[src/rtl/adder_rr_scheduler.sv]
// Round-robin time-sharing of one external WIDTH-bit adder among NREQ requesters (optional ADDER_RR_SCHEDULER_SAT_EN saturates rsp_sum on carry).
// Latency: request accepted in cycle T returns rsp_valid in cycle T+2; one operation per 3 cycles at best.
// Backpressure: rsp_ready low holds the response and all rsp_*/add_* stable; no new request is accepted until the handshake completes.
module adder_rr_scheduler #(
    parameter int NREQ  = 4,
    parameter int WIDTH = 8,
    parameter int IDW   = $clog2(NREQ)
) (
    input  logic                  clk,
    input  logic                  rst,
    input  logic [NREQ-1:0]       req_valid,
    output logic [NREQ-1:0]       req_ready,
    input  logic [NREQ*WIDTH-1:0] req_a,
    input  logic [NREQ*WIDTH-1:0] req_b,
    output logic [WIDTH-1:0]      add_a,
    output logic [WIDTH-1:0]      add_b,
    input  logic [WIDTH:0]        add_sum,
    output logic                  rsp_valid,
    input  logic                  rsp_ready,
    output logic [IDW-1:0]        rsp_id,
    output logic [WIDTH-1:0]      rsp_sum,
    output logic                  rsp_carry
);

    typedef enum logic [1:0] {IDLE, EXEC, RESP} state_t;

    localparam logic [IDW:0]   NREQ_W = NREQ[IDW:0];
    localparam logic [IDW-1:0] LAST   = IDW'(NREQ - 1);

    state_t           state_q, state_d;
    logic [IDW-1:0]   rr_ptr;
    logic             grant_vld;
    logic [IDW-1:0]   grant_idx;
    logic [IDW:0]     idx_sum;
    logic [NREQ-1:0]  grant_onehot;
    logic [WIDTH-1:0] op_a, op_b;
    logic [WIDTH-1:0] sum_d;

    // Search rr_ptr, rr_ptr+1, ... modulo NREQ for the first valid requester.
    always_comb begin
        grant_vld = 1'b0;
        grant_idx = '0;
        idx_sum   = '0;
        for (int k = 0; k < NREQ; k++) begin
            idx_sum = {1'b0, rr_ptr} + (IDW+1)'(k);
            if (idx_sum >= NREQ_W) begin
                idx_sum = idx_sum - NREQ_W;
            end
            if (!grant_vld && req_valid[idx_sum[IDW-1:0]]) begin
                grant_vld = 1'b1;
                grant_idx = idx_sum[IDW-1:0];
            end
        end
    end

    always_comb begin
        grant_onehot = '0;
        op_a         = '0;
        op_b         = '0;
        for (int i = 0; i < NREQ; i++) begin
            if (grant_idx == IDW'(i)) begin
                grant_onehot[i] = 1'b1;
                op_a            = req_a[i*WIDTH +: WIDTH];
                op_b            = req_b[i*WIDTH +: WIDTH];
            end
        end
    end

    assign req_ready = (state_q == IDLE && grant_vld && !rst) ? grant_onehot : '0;

`ifdef ADDER_RR_SCHEDULER_SAT_EN
    assign sum_d = add_sum[WIDTH] ? {WIDTH{1'b1}} : add_sum[WIDTH-1:0];
`else
    assign sum_d = add_sum[WIDTH-1:0];
`endif

    always_comb begin
        state_d = state_q;
        case (state_q)
            IDLE:    if (grant_vld) state_d = EXEC;
            EXEC:    state_d = RESP;
            RESP:    if (rsp_ready) state_d = IDLE;
            default: state_d = IDLE;
        endcase
    end

    always_ff @(posedge clk) begin
        if (rst) begin
            state_q <= IDLE;
        end else begin
            state_q <= state_d;
        end
    end

    always_ff @(posedge clk) begin
        if (rst) begin
            rr_ptr    <= '0;
            add_a     <= '0;
            add_b     <= '0;
            rsp_valid <= 1'b0;
            rsp_id    <= '0;
            rsp_sum   <= '0;
            rsp_carry <= 1'b0;
        end else begin
            case (state_q)
                IDLE: begin
                    if (grant_vld) begin
                        add_a  <= op_a;
                        add_b  <= op_b;
                        rsp_id <= grant_idx;
                        rr_ptr <= (grant_idx == LAST) ? '0 : grant_idx + 1'b1;
                    end
                end
                EXEC: begin
                    rsp_sum   <= sum_d;
                    rsp_carry <= add_sum[WIDTH];
                    rsp_valid <= 1'b1;
                end
                RESP: begin
                    if (rsp_ready) begin
                        rsp_valid <= 1'b0;
                    end
                end
                default: ;
            endcase
        end
    end

endmodule

[config.mk]
export PLATFORM = ihp-sg13g2
export DESIGN_NAME = adder_rr_scheduler
export DESIGN_NICKNAME = d
export VERILOG_FILES = /design/src/rtl/adder_rr_scheduler.sv
export SDC_FILE = /design/constraint.sdc
export NUM_CORES = 1
export LEC_CHECK = 0
export ABC_AREA = 1
export BUFFER_PORTS_ARGS = -buffer_cell sg13g2_buf_2
export CAP_MARGIN = 5
export CORE_MARGIN = 20
export CORE_UTILIZATION = 40
export CTS_BUF_LIST = sg13g2_buf_16
export DETAILED_ROUTE_END_ITERATION = 8
export GPL_ROUTABILITY_DRIVEN = 0
export PLACE_DENSITY_LB_ADDON = 0.05
export SETUP_SLACK_MARGIN = 0.05
export SYNTH_ARGS = -nofsm -noshare
export SYNTH_HDL_FRONTEND = slang
export SYNTH_SLANG_ARGS = --single-unit
[constraint.sdc]
create_clock -name clk -period 3.55 [get_ports clk]
set_input_delay 0.5325 -clock clk [delete_from_list [all_inputs] [get_ports clk]]
set_output_delay 0.5325 -clock clk [all_outputs]
set_load 0.05 [all_outputs]
==> results of run 1 <==
metal layers:
metal / GRT usage [%] / part of all wire [%] / vias up / wire length (um)
Metal1: - / - / 1350 / -
Metal2: 19.4 / 54 / 1067 / 5800
Metal3: 12.5 / 45 / 38 / 4860
Metal4: 0 / 1.3 / 4 / 136
Metal5: 0 / 0.092 / - / 10
cell usage after synthesis, drive strengths merged:
cell    instances  area [um2]
nand2b          1        9.07
nor3            8        72.6
and2            1        9.07
nor2b          24         218
a221oi          1        14.5
tiehi           1        7.26
xnor2           1        14.5
nand4           1        10.9
nand2          74         544
nand3          41         372
buf            16         230
xor2            1        14.5
a21oi          31         281
o21ai          26         236
dfrbpq         32        1570
inv            28         154
nor2           29         221
sequential cells by signal (all words and copies together) (netlist names):
register   cells
add_a          8
add_b          8
rr_ptr         2
rsp_carry      1
rsp_id         2
rsp_sum        8
rsp_valid      1
state_q        2
worst max-delay path: cells and delay by family, from the launching register on:
kind / cells / cell delay [ns]
and+or+nand+nor: 10 / 0.92
buffers and inverters: 4 / 0.50
DFF: 1 / 0.25
worst paths after layout:
path	start	end	depth (start not counted)
setup / recovery	rr_ptr[0]	req_ready[1]	14
setup reg to reg	rr_ptr[0]	add_a[7]	16
hold / removal	rsp_sum[5]	rsp_sum[5]	2
hold reg to reg	rsp_sum[5]	rsp_sum[5]	2
cell families after synthesis:
| logic type | count (synthesis) |
|---|---|
| xor gates and xnor gates | 2 |
| other | 1 |
| buffers and inverters | 44 |
| AOI/OAI and AO/OA | 58 |
| and+or+nand+nor | 179 |
| DFF | 32 |
stage by stage:
step | area, um2 | instances | setup slack [ns] | total power [mW] | hold slack (ns)
floorplan | 4200 | 347 | 1.45 | 1.61 | 0.333
global placement | 5160 | 467 | 1.27 | 1.80 | 0.275
detailed placement | 5160 | 467 | 1.23 | 1.81 | 0.278
CTS | 5570 | 476 | 1.20 | 2.32 | 0.284
global route | 5570 | 476 | 0.995 | 2.48 | 0.300
finish | 5570 | 476 | 1.19 | 2.31 | 0.280
layout make-up:
class,instances,area (um2),share of cell area [%]
inverters,28,154,2.77
flip-flops and latches,32,1570,28.2
repair buffers,136,1190,21.3
clock buffers,9,408,7.33
multi-input cells,239,2020,36.2
tie cells,32,232,4.17
power breakdown:
| part | switching, mW | internal [mW] |
|---|---|---|
| Clock | 0.128 | 0.367 |
| Sequential | 0.0406 | 0.640 |
| Combinational | 0.776 | 0.363 |
| Total | 0.944 | 1.37 |
==> results by group, run 1 <==
Outcome
  • Status: complete, no violations

Worst setup path
  • Worst-path maximum fanout: 8
  • Largest stage delay on the critical path: approximately 0.25 ns
  • CP startpoint kind: flip-flop
  • CP required: between 3 and 4 ns
  • CP cell instances: inv_2 > buf_1 > nand2_1 > nand2_1 > nor2_1 > nand2_1 > nand2_1 > nand2_1 > nand2_1 > nand2_2 > buf_1 > nor2_2 > and2_1 > buf_2
  • CP Class: flip-flop to primary output
  • Most Frequent Cell on Critical Path: nand2_1
  • R2R Setup Slk: 1.53 ns
  • Crit path DAT: 1.83 ns
  • CP Capture Type: primary output
  • Slowest CP cell: dfrbpq_1

Detailed routing
  • Avg Vias per Cell: around 5.2
  • Starting DRC count in detailed routing: 107
  • DRC viols: 0
  • WL/cell: 22.7 um
  • Routed wire length: about 11 mm
  • ANT nets after route: 0
  • 1st-pass router iterations: 4
  • Routed vias: 2,459

Floorplanning
  • Cell Rows: 25
  • Core Box Area: ~9400 um2
  • Initial Util: 42.4%
  • N_taps: 0
  • Die X: 140 um
  • Die Area: roughly 20,000 um2
  • IO Pins: 112
  • Die Y: 140 um

Finish
  • Layout cell share with drive strength beyond 1: 26.5%
  • Commonest non-fill, non-tap cell in the layout: buf_2
  • Final core occ: 59.3%
  • Syn-to-layout area delta: 40.0%
  • Most frequent cells in the layout: buf_2 (111), nand2_1 (72), nand3_1 (41), dfrbpq_1 (32), tiehi (32)
  • Nets@finish: approximately 560
  • Fillers: approximately 560
  • Ant diodes: 0

Logic synthesis
  • Avg Inst Size Synth: approximately 13 um2
  • Compound-Gate Fraction of Synth Area: 13.4%
  • Post-synthesis register bit count: 32
  • Mapped Cells: 316
  • Mux share of post-synthesis cell area: 0%
  • Xor and xnor fraction of the mapped netlist area: 0.730%
  • Syn. warnings: 1
  • Sequential fraction of the synthesis area: 39.4%
  • Simple-gate share of the synthesized area: 36.6%
  • Largest family of logic cells by synthesized area: simple AND/OR/NAND/NOR gates
  • Synth cell types: 21
  • Mapped Area: 3980 um2

Global route
  • Largest net degree at the start of global routing: 9
  • Global-route wire length before repair: 16.5 mm
  • Initial antenna violation count: 0
  • GRT Total Usage: under 10%
  • Grt total ovfl: 0
  • Vias in the first global route: 2,572

Timing
  • Hold Vio Cnt, Final: 0
  • Final worst-path cycle share: 66.5%
  • Setup TNS: 0 ns
  • Fin crit period: 2.36 ns
  • FMAX: roughly 420 MHz
  • Slew headroom: between 80% and 90%
  • Max Clock Skew: 0.00209 ns
  • Slew Limit Fails: 0
  • RSZ-0062 raised after global routing: no
  • Max-fanout violation count: 0
  • Count of final setup violators: 0
  • Worst Max-Slew Pin Slew: 0.384 ns

Clocking
  • Clk slew on worst S/H paths: 0.02 ns
  • Total CTS buffers: 9
  • Cts repair resizes: 0
  • CTS Root Cell: buf_16
  • CTS HTree Levels: 3
  • Worst skew pair latency: 0.16 ns
  • CTS tree: done
  • Clock Path Buffers: 2
  • Post-CTS Hold Fix Bufs: 0
  • CTS sink count: 32
  • Buffer count from post-CTS setup fixing: 0

Hold path
  • Hold crit path type: flip-flop to flip-flop

Power and ir drop
  • Leakage power: 268 nW
  • Maximum vdd drop: 0.00657 V
  • Power Density: 416 nW/um2

Placed design
  • Port buffer count: 111
  • Final HPWL DP: ~9 mm

Job
  • Max-Cap Viols: 0
No activity file was read; power rests on OpenSTA's default activity.
==> run 2: changes to the inputs <==
==> constraint.sdc (replaced) <==
create_clock -name clk -period 2.1 [get_ports clk]
set_input_delay 0.315 -clock clk [delete_from_list [all_inputs] [get_ports clk]]
set_output_delay 0.315 -clock clk [all_outputs]
set_load 0.05 [all_outputs]
==> results by group, run 2 (same netlist as run 1, synthesis figures left out) <==
Outcome
  • Status: complete, no violations

Placed design
  • Port buffer count: 111 (unchanged)
  • Final HPWL DP: 9.05 mm (+1.3%)

Finish
  • Syn-to-layout area delta: 42.2%
  • Most frequent cells in the layout: buf_2 (111), nand2_1 (72), nand3_1 (41), dfrbpq_1 (32), tiehi (32)
  • Nets@finish: 565 (+1.3%)
  • Layout cell share with drive strength beyond 1: 27.3% (+0.86 points)
  • Largest registers: add_a: 8 flops, add_b: 8 flops, rsp_sum: 8 flops
  • Ant diodes: 0 (unchanged)
  • Commonest non-fill, non-tap cell in the layout: buf_2

Worst setup path
  • Crit path DAT: 1.58 ns (-0.25 ns)
  • CP Capture Type: primary output
  • CP required: 1.78 ns (-1.24 ns)
  • Reg2reg end: add_b[2]
  • CP Class: flip-flop to primary output
  • CP cell instances: buf_4 > nand2_1 > nand2_1 > nand2_1 > nand2_1 > nand2_1 > nand2_1 > nand2_1 > nand2_2 > buf_2 > nand2_1 > nor2b_1 > buf_4
  • Worst-path maximum fanout: 8 (unchanged)
  • Crit path depth: 13 (-1)
  • Slowest CP cell: dfrbpq_1
  • CP startpoint kind: flip-flop
  • Worst reg2reg path depth: 16 (unchanged)
  • R2R Setup Slk: 0.28 ns (-1.25 ns)
  • Reg2Reg Launch Point: rr_ptr[0]
  • Crit path max-delay family: simple AND/OR/NAND/NOR gates
  • Worst Path Buf+Inv: 3 (-1)
  • Most Frequent Cell on Critical Path: nand2_1
  • Largest stage delay on the critical path: 0.24 ns (about the same)

Power and ir drop
  • Switching power: 1.62 mW (+71%)
  • Gate power share: 50.0% (+0.8 points)
  • Switching Share: 40.4% (-0.38 points)
  • Pint: 2.38 mW (+74%)
  • Leakage power: 263 nW (-1.8%)
  • Maximum vdd drop: 0.00638 V (-2.8%)
  • Power Density: 707 nW/um2 (+70%)
  • Sequential Power Share: 28.8% (-0.6 points)
  • Clock share of power: 21.2% (-0.2 points)

Floorplanning
  • N_taps: 0 (unchanged)
  • Die Area: 19,500 um2 (unchanged)
  • Die X: 140 um (unchanged)
  • Core Box Area: 9390 um2 (unchanged)
  • Initial Util: 42.4% (unchanged)
  • Cell Rows: 25 (unchanged)
  • IO Pins: 112 (unchanged)
  • Die Y: 140 um (unchanged)

Timing
  • WHS: 0.282 ns (+0.00227 ns)
  • Final worst-path cycle share: around nine tenths
  • Count of final setup violators: 0 (unchanged)
  • Max Clock Skew: 0.00163 ns (-0.000459 ns)
  • Hold Vio Cnt, Final: 0 (unchanged)
  • FMAX: 529 MHz
  • Slew headroom: 84.9% (+0.26 points)
  • Slew Limit Fails: 0 (unchanged)
  • Max-fanout violation count: 0 (unchanged)
  • Fin crit period: 1.89 ns
  • Worst Max-Slew Pin Slew: 0.378 ns (-0.00659 ns)
  • RSZ-0062 raised after global routing: no
  • Setup TNS: 0 ns (unchanged)

Detailed routing
  • ANT nets after route: 0 (unchanged)
  • Avg Vias per Cell: 5.08 (-1.6%)
  • Metal2 WL: 5.79 mm (-0.24%)
  • Max Used Layer: Metal4
  • 1st-pass router iterations: 4 (unchanged)
  • DR WL Metal3: 4.90 mm (+0.68%)
  • DRC viols: 0 (unchanged)
  • Starting DRC count in detailed routing: 114 (+6.5%)
  • Routed wire length: 10.8 mm (+0.31%)
  • Routed vias: 2,454 (-0.20%)
  • WL/cell: 22.5 um (-1.1%)
  • WL Metal4: 160 um (+18%)

Clocking
  • CTS HTree Levels: 3 (unchanged)
  • Clock Path Buffers: 2 (unchanged)
  • Total CTS buffers: 9 (unchanged)
  • CTS Root Cell: buf_16
  • CTS tree: done
  • Post-CTS Hold Fix Bufs: 0 (unchanged)
  • CTS sink count: 32 (unchanged)
  • Clk slew on worst S/H paths: 0.02 ns (about the same)
  • Worst skew pair latency: 0.16 ns (about the same)

Hold path
  • Worst hold path depth: 2 (unchanged)
  • Hold EP: rsp_sum[2]
  • Hold crit path type: flip-flop to flip-flop
  • Hold wc startpoint: rsp_sum[2]

Global route
  • Global-route wire length before repair: 16.3 mm (-1.3%)
  • Vias in the first global route: 2,469 (-4.0%)
  • GRT Total Usage: 7.60% (-0.18 points)
  • Largest net degree at the start of global routing: 9 (unchanged)
  • Initial antenna violation count: 0 (unchanged)
  • Grt total ovfl: 0 (unchanged)

Job
  • Max-Cap Viols: 0 (unchanged)
==> run 2: cell count changes in the layout (fill, tap and decap cells not counted) <==
cell    delta
buf_1      +4
buf_4      +3
inv_1      -1
inv_2      +1
nor2_1     -1
nor2_2     +1
nor3_1     -1
nor3_2     +1
==> run 2: worst max-delay path by stage <==
stage | end | slack, ns | from
after floorplan | req_ready[0] | 0.43 | req_valid[0]
after global placement | add_a[1] | 0.28 | req_valid[0]
after detailed placement | add_b[2] | 0.26 | rr_ptr[0]
after CTS | req_ready[0] | 0.09 | rr_ptr[0]
after global routing | req_ready[0] | 0.06 | rr_ptr[0]
final | req_ready[2] | 0.21 | rr_ptr[0]
==> run 2: through the flow <==
stage | util [%] | power (mW) | cells | setup WS [ns] | instance area, um2
6_report | 60.2 | 4.00 | 483 | 0.209 | 5650
3_5_place_dp | 55.1 | 3.09 | 469 | 0.264 | 5170
4_1_cts | 59.5 | 3.95 | 478 | 0.0873 | 5580
5_1_grt | 60.2 | 4.26 | 483 | 0.0562 | 5650
2_1_floorplan | - | 2.72 | 347 | 0.432 | 4200
3_3_place_gp | 55.1 | 3.08 | 469 | 0.284 | 5170
==> run 2: cell type report <==
class                      count  area (um2)
clock buffer                   9         408
timing repair buffer         143        1260
tie                           32         232
multi-input combinational    239        2030
inverter                      28         156
sequential                    32        1570
fill                         566        3740
==> run 2: power by group through the flow <==
stage	Sequential [mW]	Clock (mW)	Combinational (mW)
2_1_floorplan	1.40	0	1.32
3_3_place_gp	1.15	0	1.92
3_5_place_dp	1.16	0	1.94
5_1_grt	1.17	0.881	2.22
4_1_cts	1.15	0.858	1.94
6_report	1.15	0.846	2.00
==> run 2: worst reg2reg max path, stage delays in order (launching register included) <==
cell	delay (ns)
dfrbpq_1	0.24
buf_4	0.15
nand2_1	0.06
nand2_1	0.06
nand2_1	0.09
nand2_1	0.09
nand2_1	0.08
nand2_1	0.05
nand2_1	0.06
nand2_2	0.07
buf_1	0.17
buf_1	0.16
buf_1	0.17
nand3_1	0.09
nand2_1	0.06
nor2b_1	0.04
a21oi_1	0.06
==> run 2: repair_timing <==
action / 4_1_cts / 5_1_grt
setup buffers: 0 / 5
endpoints found under the setup margin: 0 / 8
gates resized for setup: 0 / 9
==> run 2: layer usage <==
layer / vias up / track usage [%]
Metal5: - / 0
Metal4: 0 / 0
Metal3: 34 / 11.9
Metal2: 1065 / 19.4
Metal1: 1355 / -
==> run 3: changes to the inputs <==
--- a/config.mk
+++ b/config.mk
@@ -13,7 +13,9 @@
 export CTS_BUF_LIST = sg13g2_buf_16
 export DETAILED_ROUTE_END_ITERATION = 8
 export GPL_ROUTABILITY_DRIVEN = 0
+export MAX_ROUTING_LAYER = Metal4
 export PLACE_DENSITY_LB_ADDON = 0.05
+export RECOVER_POWER = 50
 export SETUP_SLACK_MARGIN = 0.05
 export SYNTH_ARGS = -nofsm -noshare
 export SYNTH_HDL_FRONTEND = slang
==> results by group, run 3 (same netlist as run 1, synthesis figures left out) <==
Outcome
  • Status: complete, no violations

Detailed routing
  • ANT nets after route: 0 (unchanged)
  • WL/cell: 22.5 um (+0.27%)
  • 1st-pass router iterations: 5 (+1)
  • Routed wire length: 10.8 mm (-0.15%)
  • Avg Vias per Cell: 5.12 (+0.87%)
  • Starting DRC count in detailed routing: 147 (+29%)
  • DRC viols: 0 (unchanged)
  • Metal2 WL: 5.67 mm (-2.1%)
  • Routed vias: 2,465 (+0.45%)
  • WL Metal4: 295 um (+84%)
  • DR WL Metal3: 4.87 mm (-0.61%)

Timing
  • FMAX: 535 MHz (+1.2%)
  • Fin crit period: 1.87 ns (-0.0220 ns)
  • Count of final setup violators: 0 (unchanged)
  • Setup TNS: 0 ns (unchanged)
  • Slew headroom: 85.1% (+0.13 points)
  • Max-fanout violation count: 0 (unchanged)
  • Final worst-path cycle share: 89.0% (-1.0 points)
  • Worst Max-Slew Pin Slew: 0.375 ns (-0.00324 ns)
  • Slew Limit Fails: 0 (unchanged)
  • Max Clock Skew: 0.00175 ns (+0.000123 ns)
  • Hold Vio Cnt, Final: 0 (unchanged)
  • RSZ-0062 raised after global routing: no

Finish
  • Most frequent cells in the layout: buf_2 (83), nand2_1 (72), buf_1 (55), nand3_1 (41)
  • Ant diodes: 0 (unchanged)
  • Largest registers: add_a: 8 flops, add_b: 8 flops, rsp_sum: 8 flops
  • Syn-to-layout area delta: 40.5%
  • Fin area: 5590 um2 (-1.2%)
  • Commonest non-fill, non-tap cell in the layout: buf_2
  • Nets@finish: 563 (-0.35%)
  • Layout cell share with drive strength beyond 1: 21.6% (-5.7 points)

Clocking
  • Post-CTS Hold Fix Bufs: 0 (unchanged)
  • CTS Root Cell: buf_16
  • CTS HTree Levels: 3 (unchanged)
  • Worst skew pair latency: 0.16 ns (about the same)
  • CTS sink count: 32 (unchanged)
  • Clk slew on worst S/H paths: 0.02 ns (about the same)
  • Clock Path Buffers: 2 (unchanged)
  • CTS tree: done
  • Total CTS buffers: 9 (unchanged)

Global route
  • Global-route wire length before repair: 16.3 mm (+0.13%)
  • Initial antenna violation count: 0 (unchanged)
  • Vias in the first global route: 2,495 (+1.1%)
  • Largest net degree at the start of global routing: 9 (unchanged)
  • GRT Total Usage: 10.6% (+3.0 points)
  • Grt total ovfl: 0 (unchanged)

Floorplanning
  • IO Pins: 112 (unchanged)
  • Die Area: 19,500 um2 (unchanged)
  • Die X: 140 um (unchanged)
  • N_taps: 0 (unchanged)
  • Die Y: 140 um (unchanged)
  • Initial Util: 42.4% (unchanged)
  • Core Box Area: 9390 um2 (unchanged)
  • Cell Rows: 25 (unchanged)

Power and ir drop
  • Leakage power: 263 nW (-0.20%)
  • Sequential Power Share: 29.2% (+0.4 points)
  • Switching Share: 40.7% (+0.31 points)
  • Pint: 2.33 mW (-2.0%)
  • Maximum vdd drop: 0.00721 V (+13%)
  • Clock share of power: 21.5% (+0.3 points)
  • Power Density: 704 nW/um2 (-0.31%)
  • Gate power share: 49.3% (-0.7 points)
  • Switching power: 1.60 mW (-0.71%)

Worst setup path
  • CP Capture Type: primary output
  • CP Class: flip-flop to primary output
  • Slowest CP cell: dfrbpq_1
  • Worst-path maximum fanout: 8 (unchanged)
  • CP required: 1.78 ns (about the same)
  • CP startpoint kind: flip-flop
  • Largest stage delay on the critical path: 0.24 ns (about the same)
  • CP cell instances: buf_4 > nand2_1 > nand2_1 > nand2_1 > nand2_1 > nand2_1 > nand2_1 > nand2_1 > nand2_2 > buf_2 > nand2_1 > nor2b_1 > buf_4
  • Most Frequent Cell on Critical Path: nand2_1
  • Crit path DAT: 1.55 ns (-0.03 ns)

Placed design
  • Placed inst area: 5170 um2 (unchanged)
  • Final HPWL DP: 9.05 mm (unchanged)
  • Port buffer count: 111 (unchanged)

Job
  • Max-Cap Viols: 0 (unchanged)

Hold path
  • Hold crit path type: flip-flop to flip-flop
## run 3: area by class of cell
class / instances / area [um2]
clock buffer: 9 / 408
fill: 582 / 3800
inverter: 28 / 156
multi-input combinational: 239 / 2030
sequential: 32 / 1570
tie: 32 / 232
timing repair buffer: 141 / 1200
## run 3: per-layer routing
layer / track usage [%] / share of wire [%] / up-vias
Metal5: - / 0 / -
Metal2: 19.3 / 52 / 1067
Metal1: - / - / 1350
Metal4: 0 / 2.7 / 0
Metal3: 12.0 / 45 / 48
## run 3: power by group through the flow
stage | clock network [mW] | registers, mW | logic (mW)
after floorplan | 0 | 1.40 | 1.32
after global routing | 0.881 | 1.17 | 2.17
final | 0.845 | 1.15 | 1.94
after global placement | 0 | 1.15 | 1.92
after CTS | 0.858 | 1.15 | 1.94
after detailed placement | 0 | 1.16 | 1.94
## run 3: path summary, 6_finish.rpt
kind	start	to	slack (ns)	depth (start not counted)
setup / recovery	rr_ptr[0]	req_ready[2]	0.23	13
hold reg to reg	rsp_sum[2]	rsp_sum[2]	0.28	2
setup reg to reg	rr_ptr[0]	add_a[5]	0.29	17
hold / removal	rsp_sum[2]	rsp_sum[2]	0.28	2
## run 3: timing repair
action | 4_1_cts | 5_1_grt
gates resized for setup | 0 | 9
endpoints found under the setup margin | 0 | 8
hold endpoints to repair | 0 | 0
setup buffers | 0 | 3
## run 3: per-stage QoR
| stage | total power, mW | util [%] | worst slack [ns] | hold slack (ns) | cells |
|---|---|---|---|---|---|
| 2_1_floorplan | 2.72 | - | 0.432 | 0.333 | 347 |
| 3_3_place_gp | 3.08 | 55.1 | 0.284 | 0.274 | 469 |
| 3_5_place_dp | 3.09 | 55.1 | 0.264 | 0.278 | 469 |
| 4_1_cts | 3.95 | 59.5 | 0.0873 | 0.284 | 478 |
| 5_1_grt | 4.21 | 59.5 | 0.0548 | 0.288 | 481 |
| 6_report | 3.94 | 59.5 | 0.231 | 0.281 | 481 |
## run 3: critical path: cells and delay by family (launching register included)
kind	cells	cell delay [ns]
AND/OR/NAND/NOR	10	0.76
flip-flops	1	0.24
buffers and inverters	3	0.40
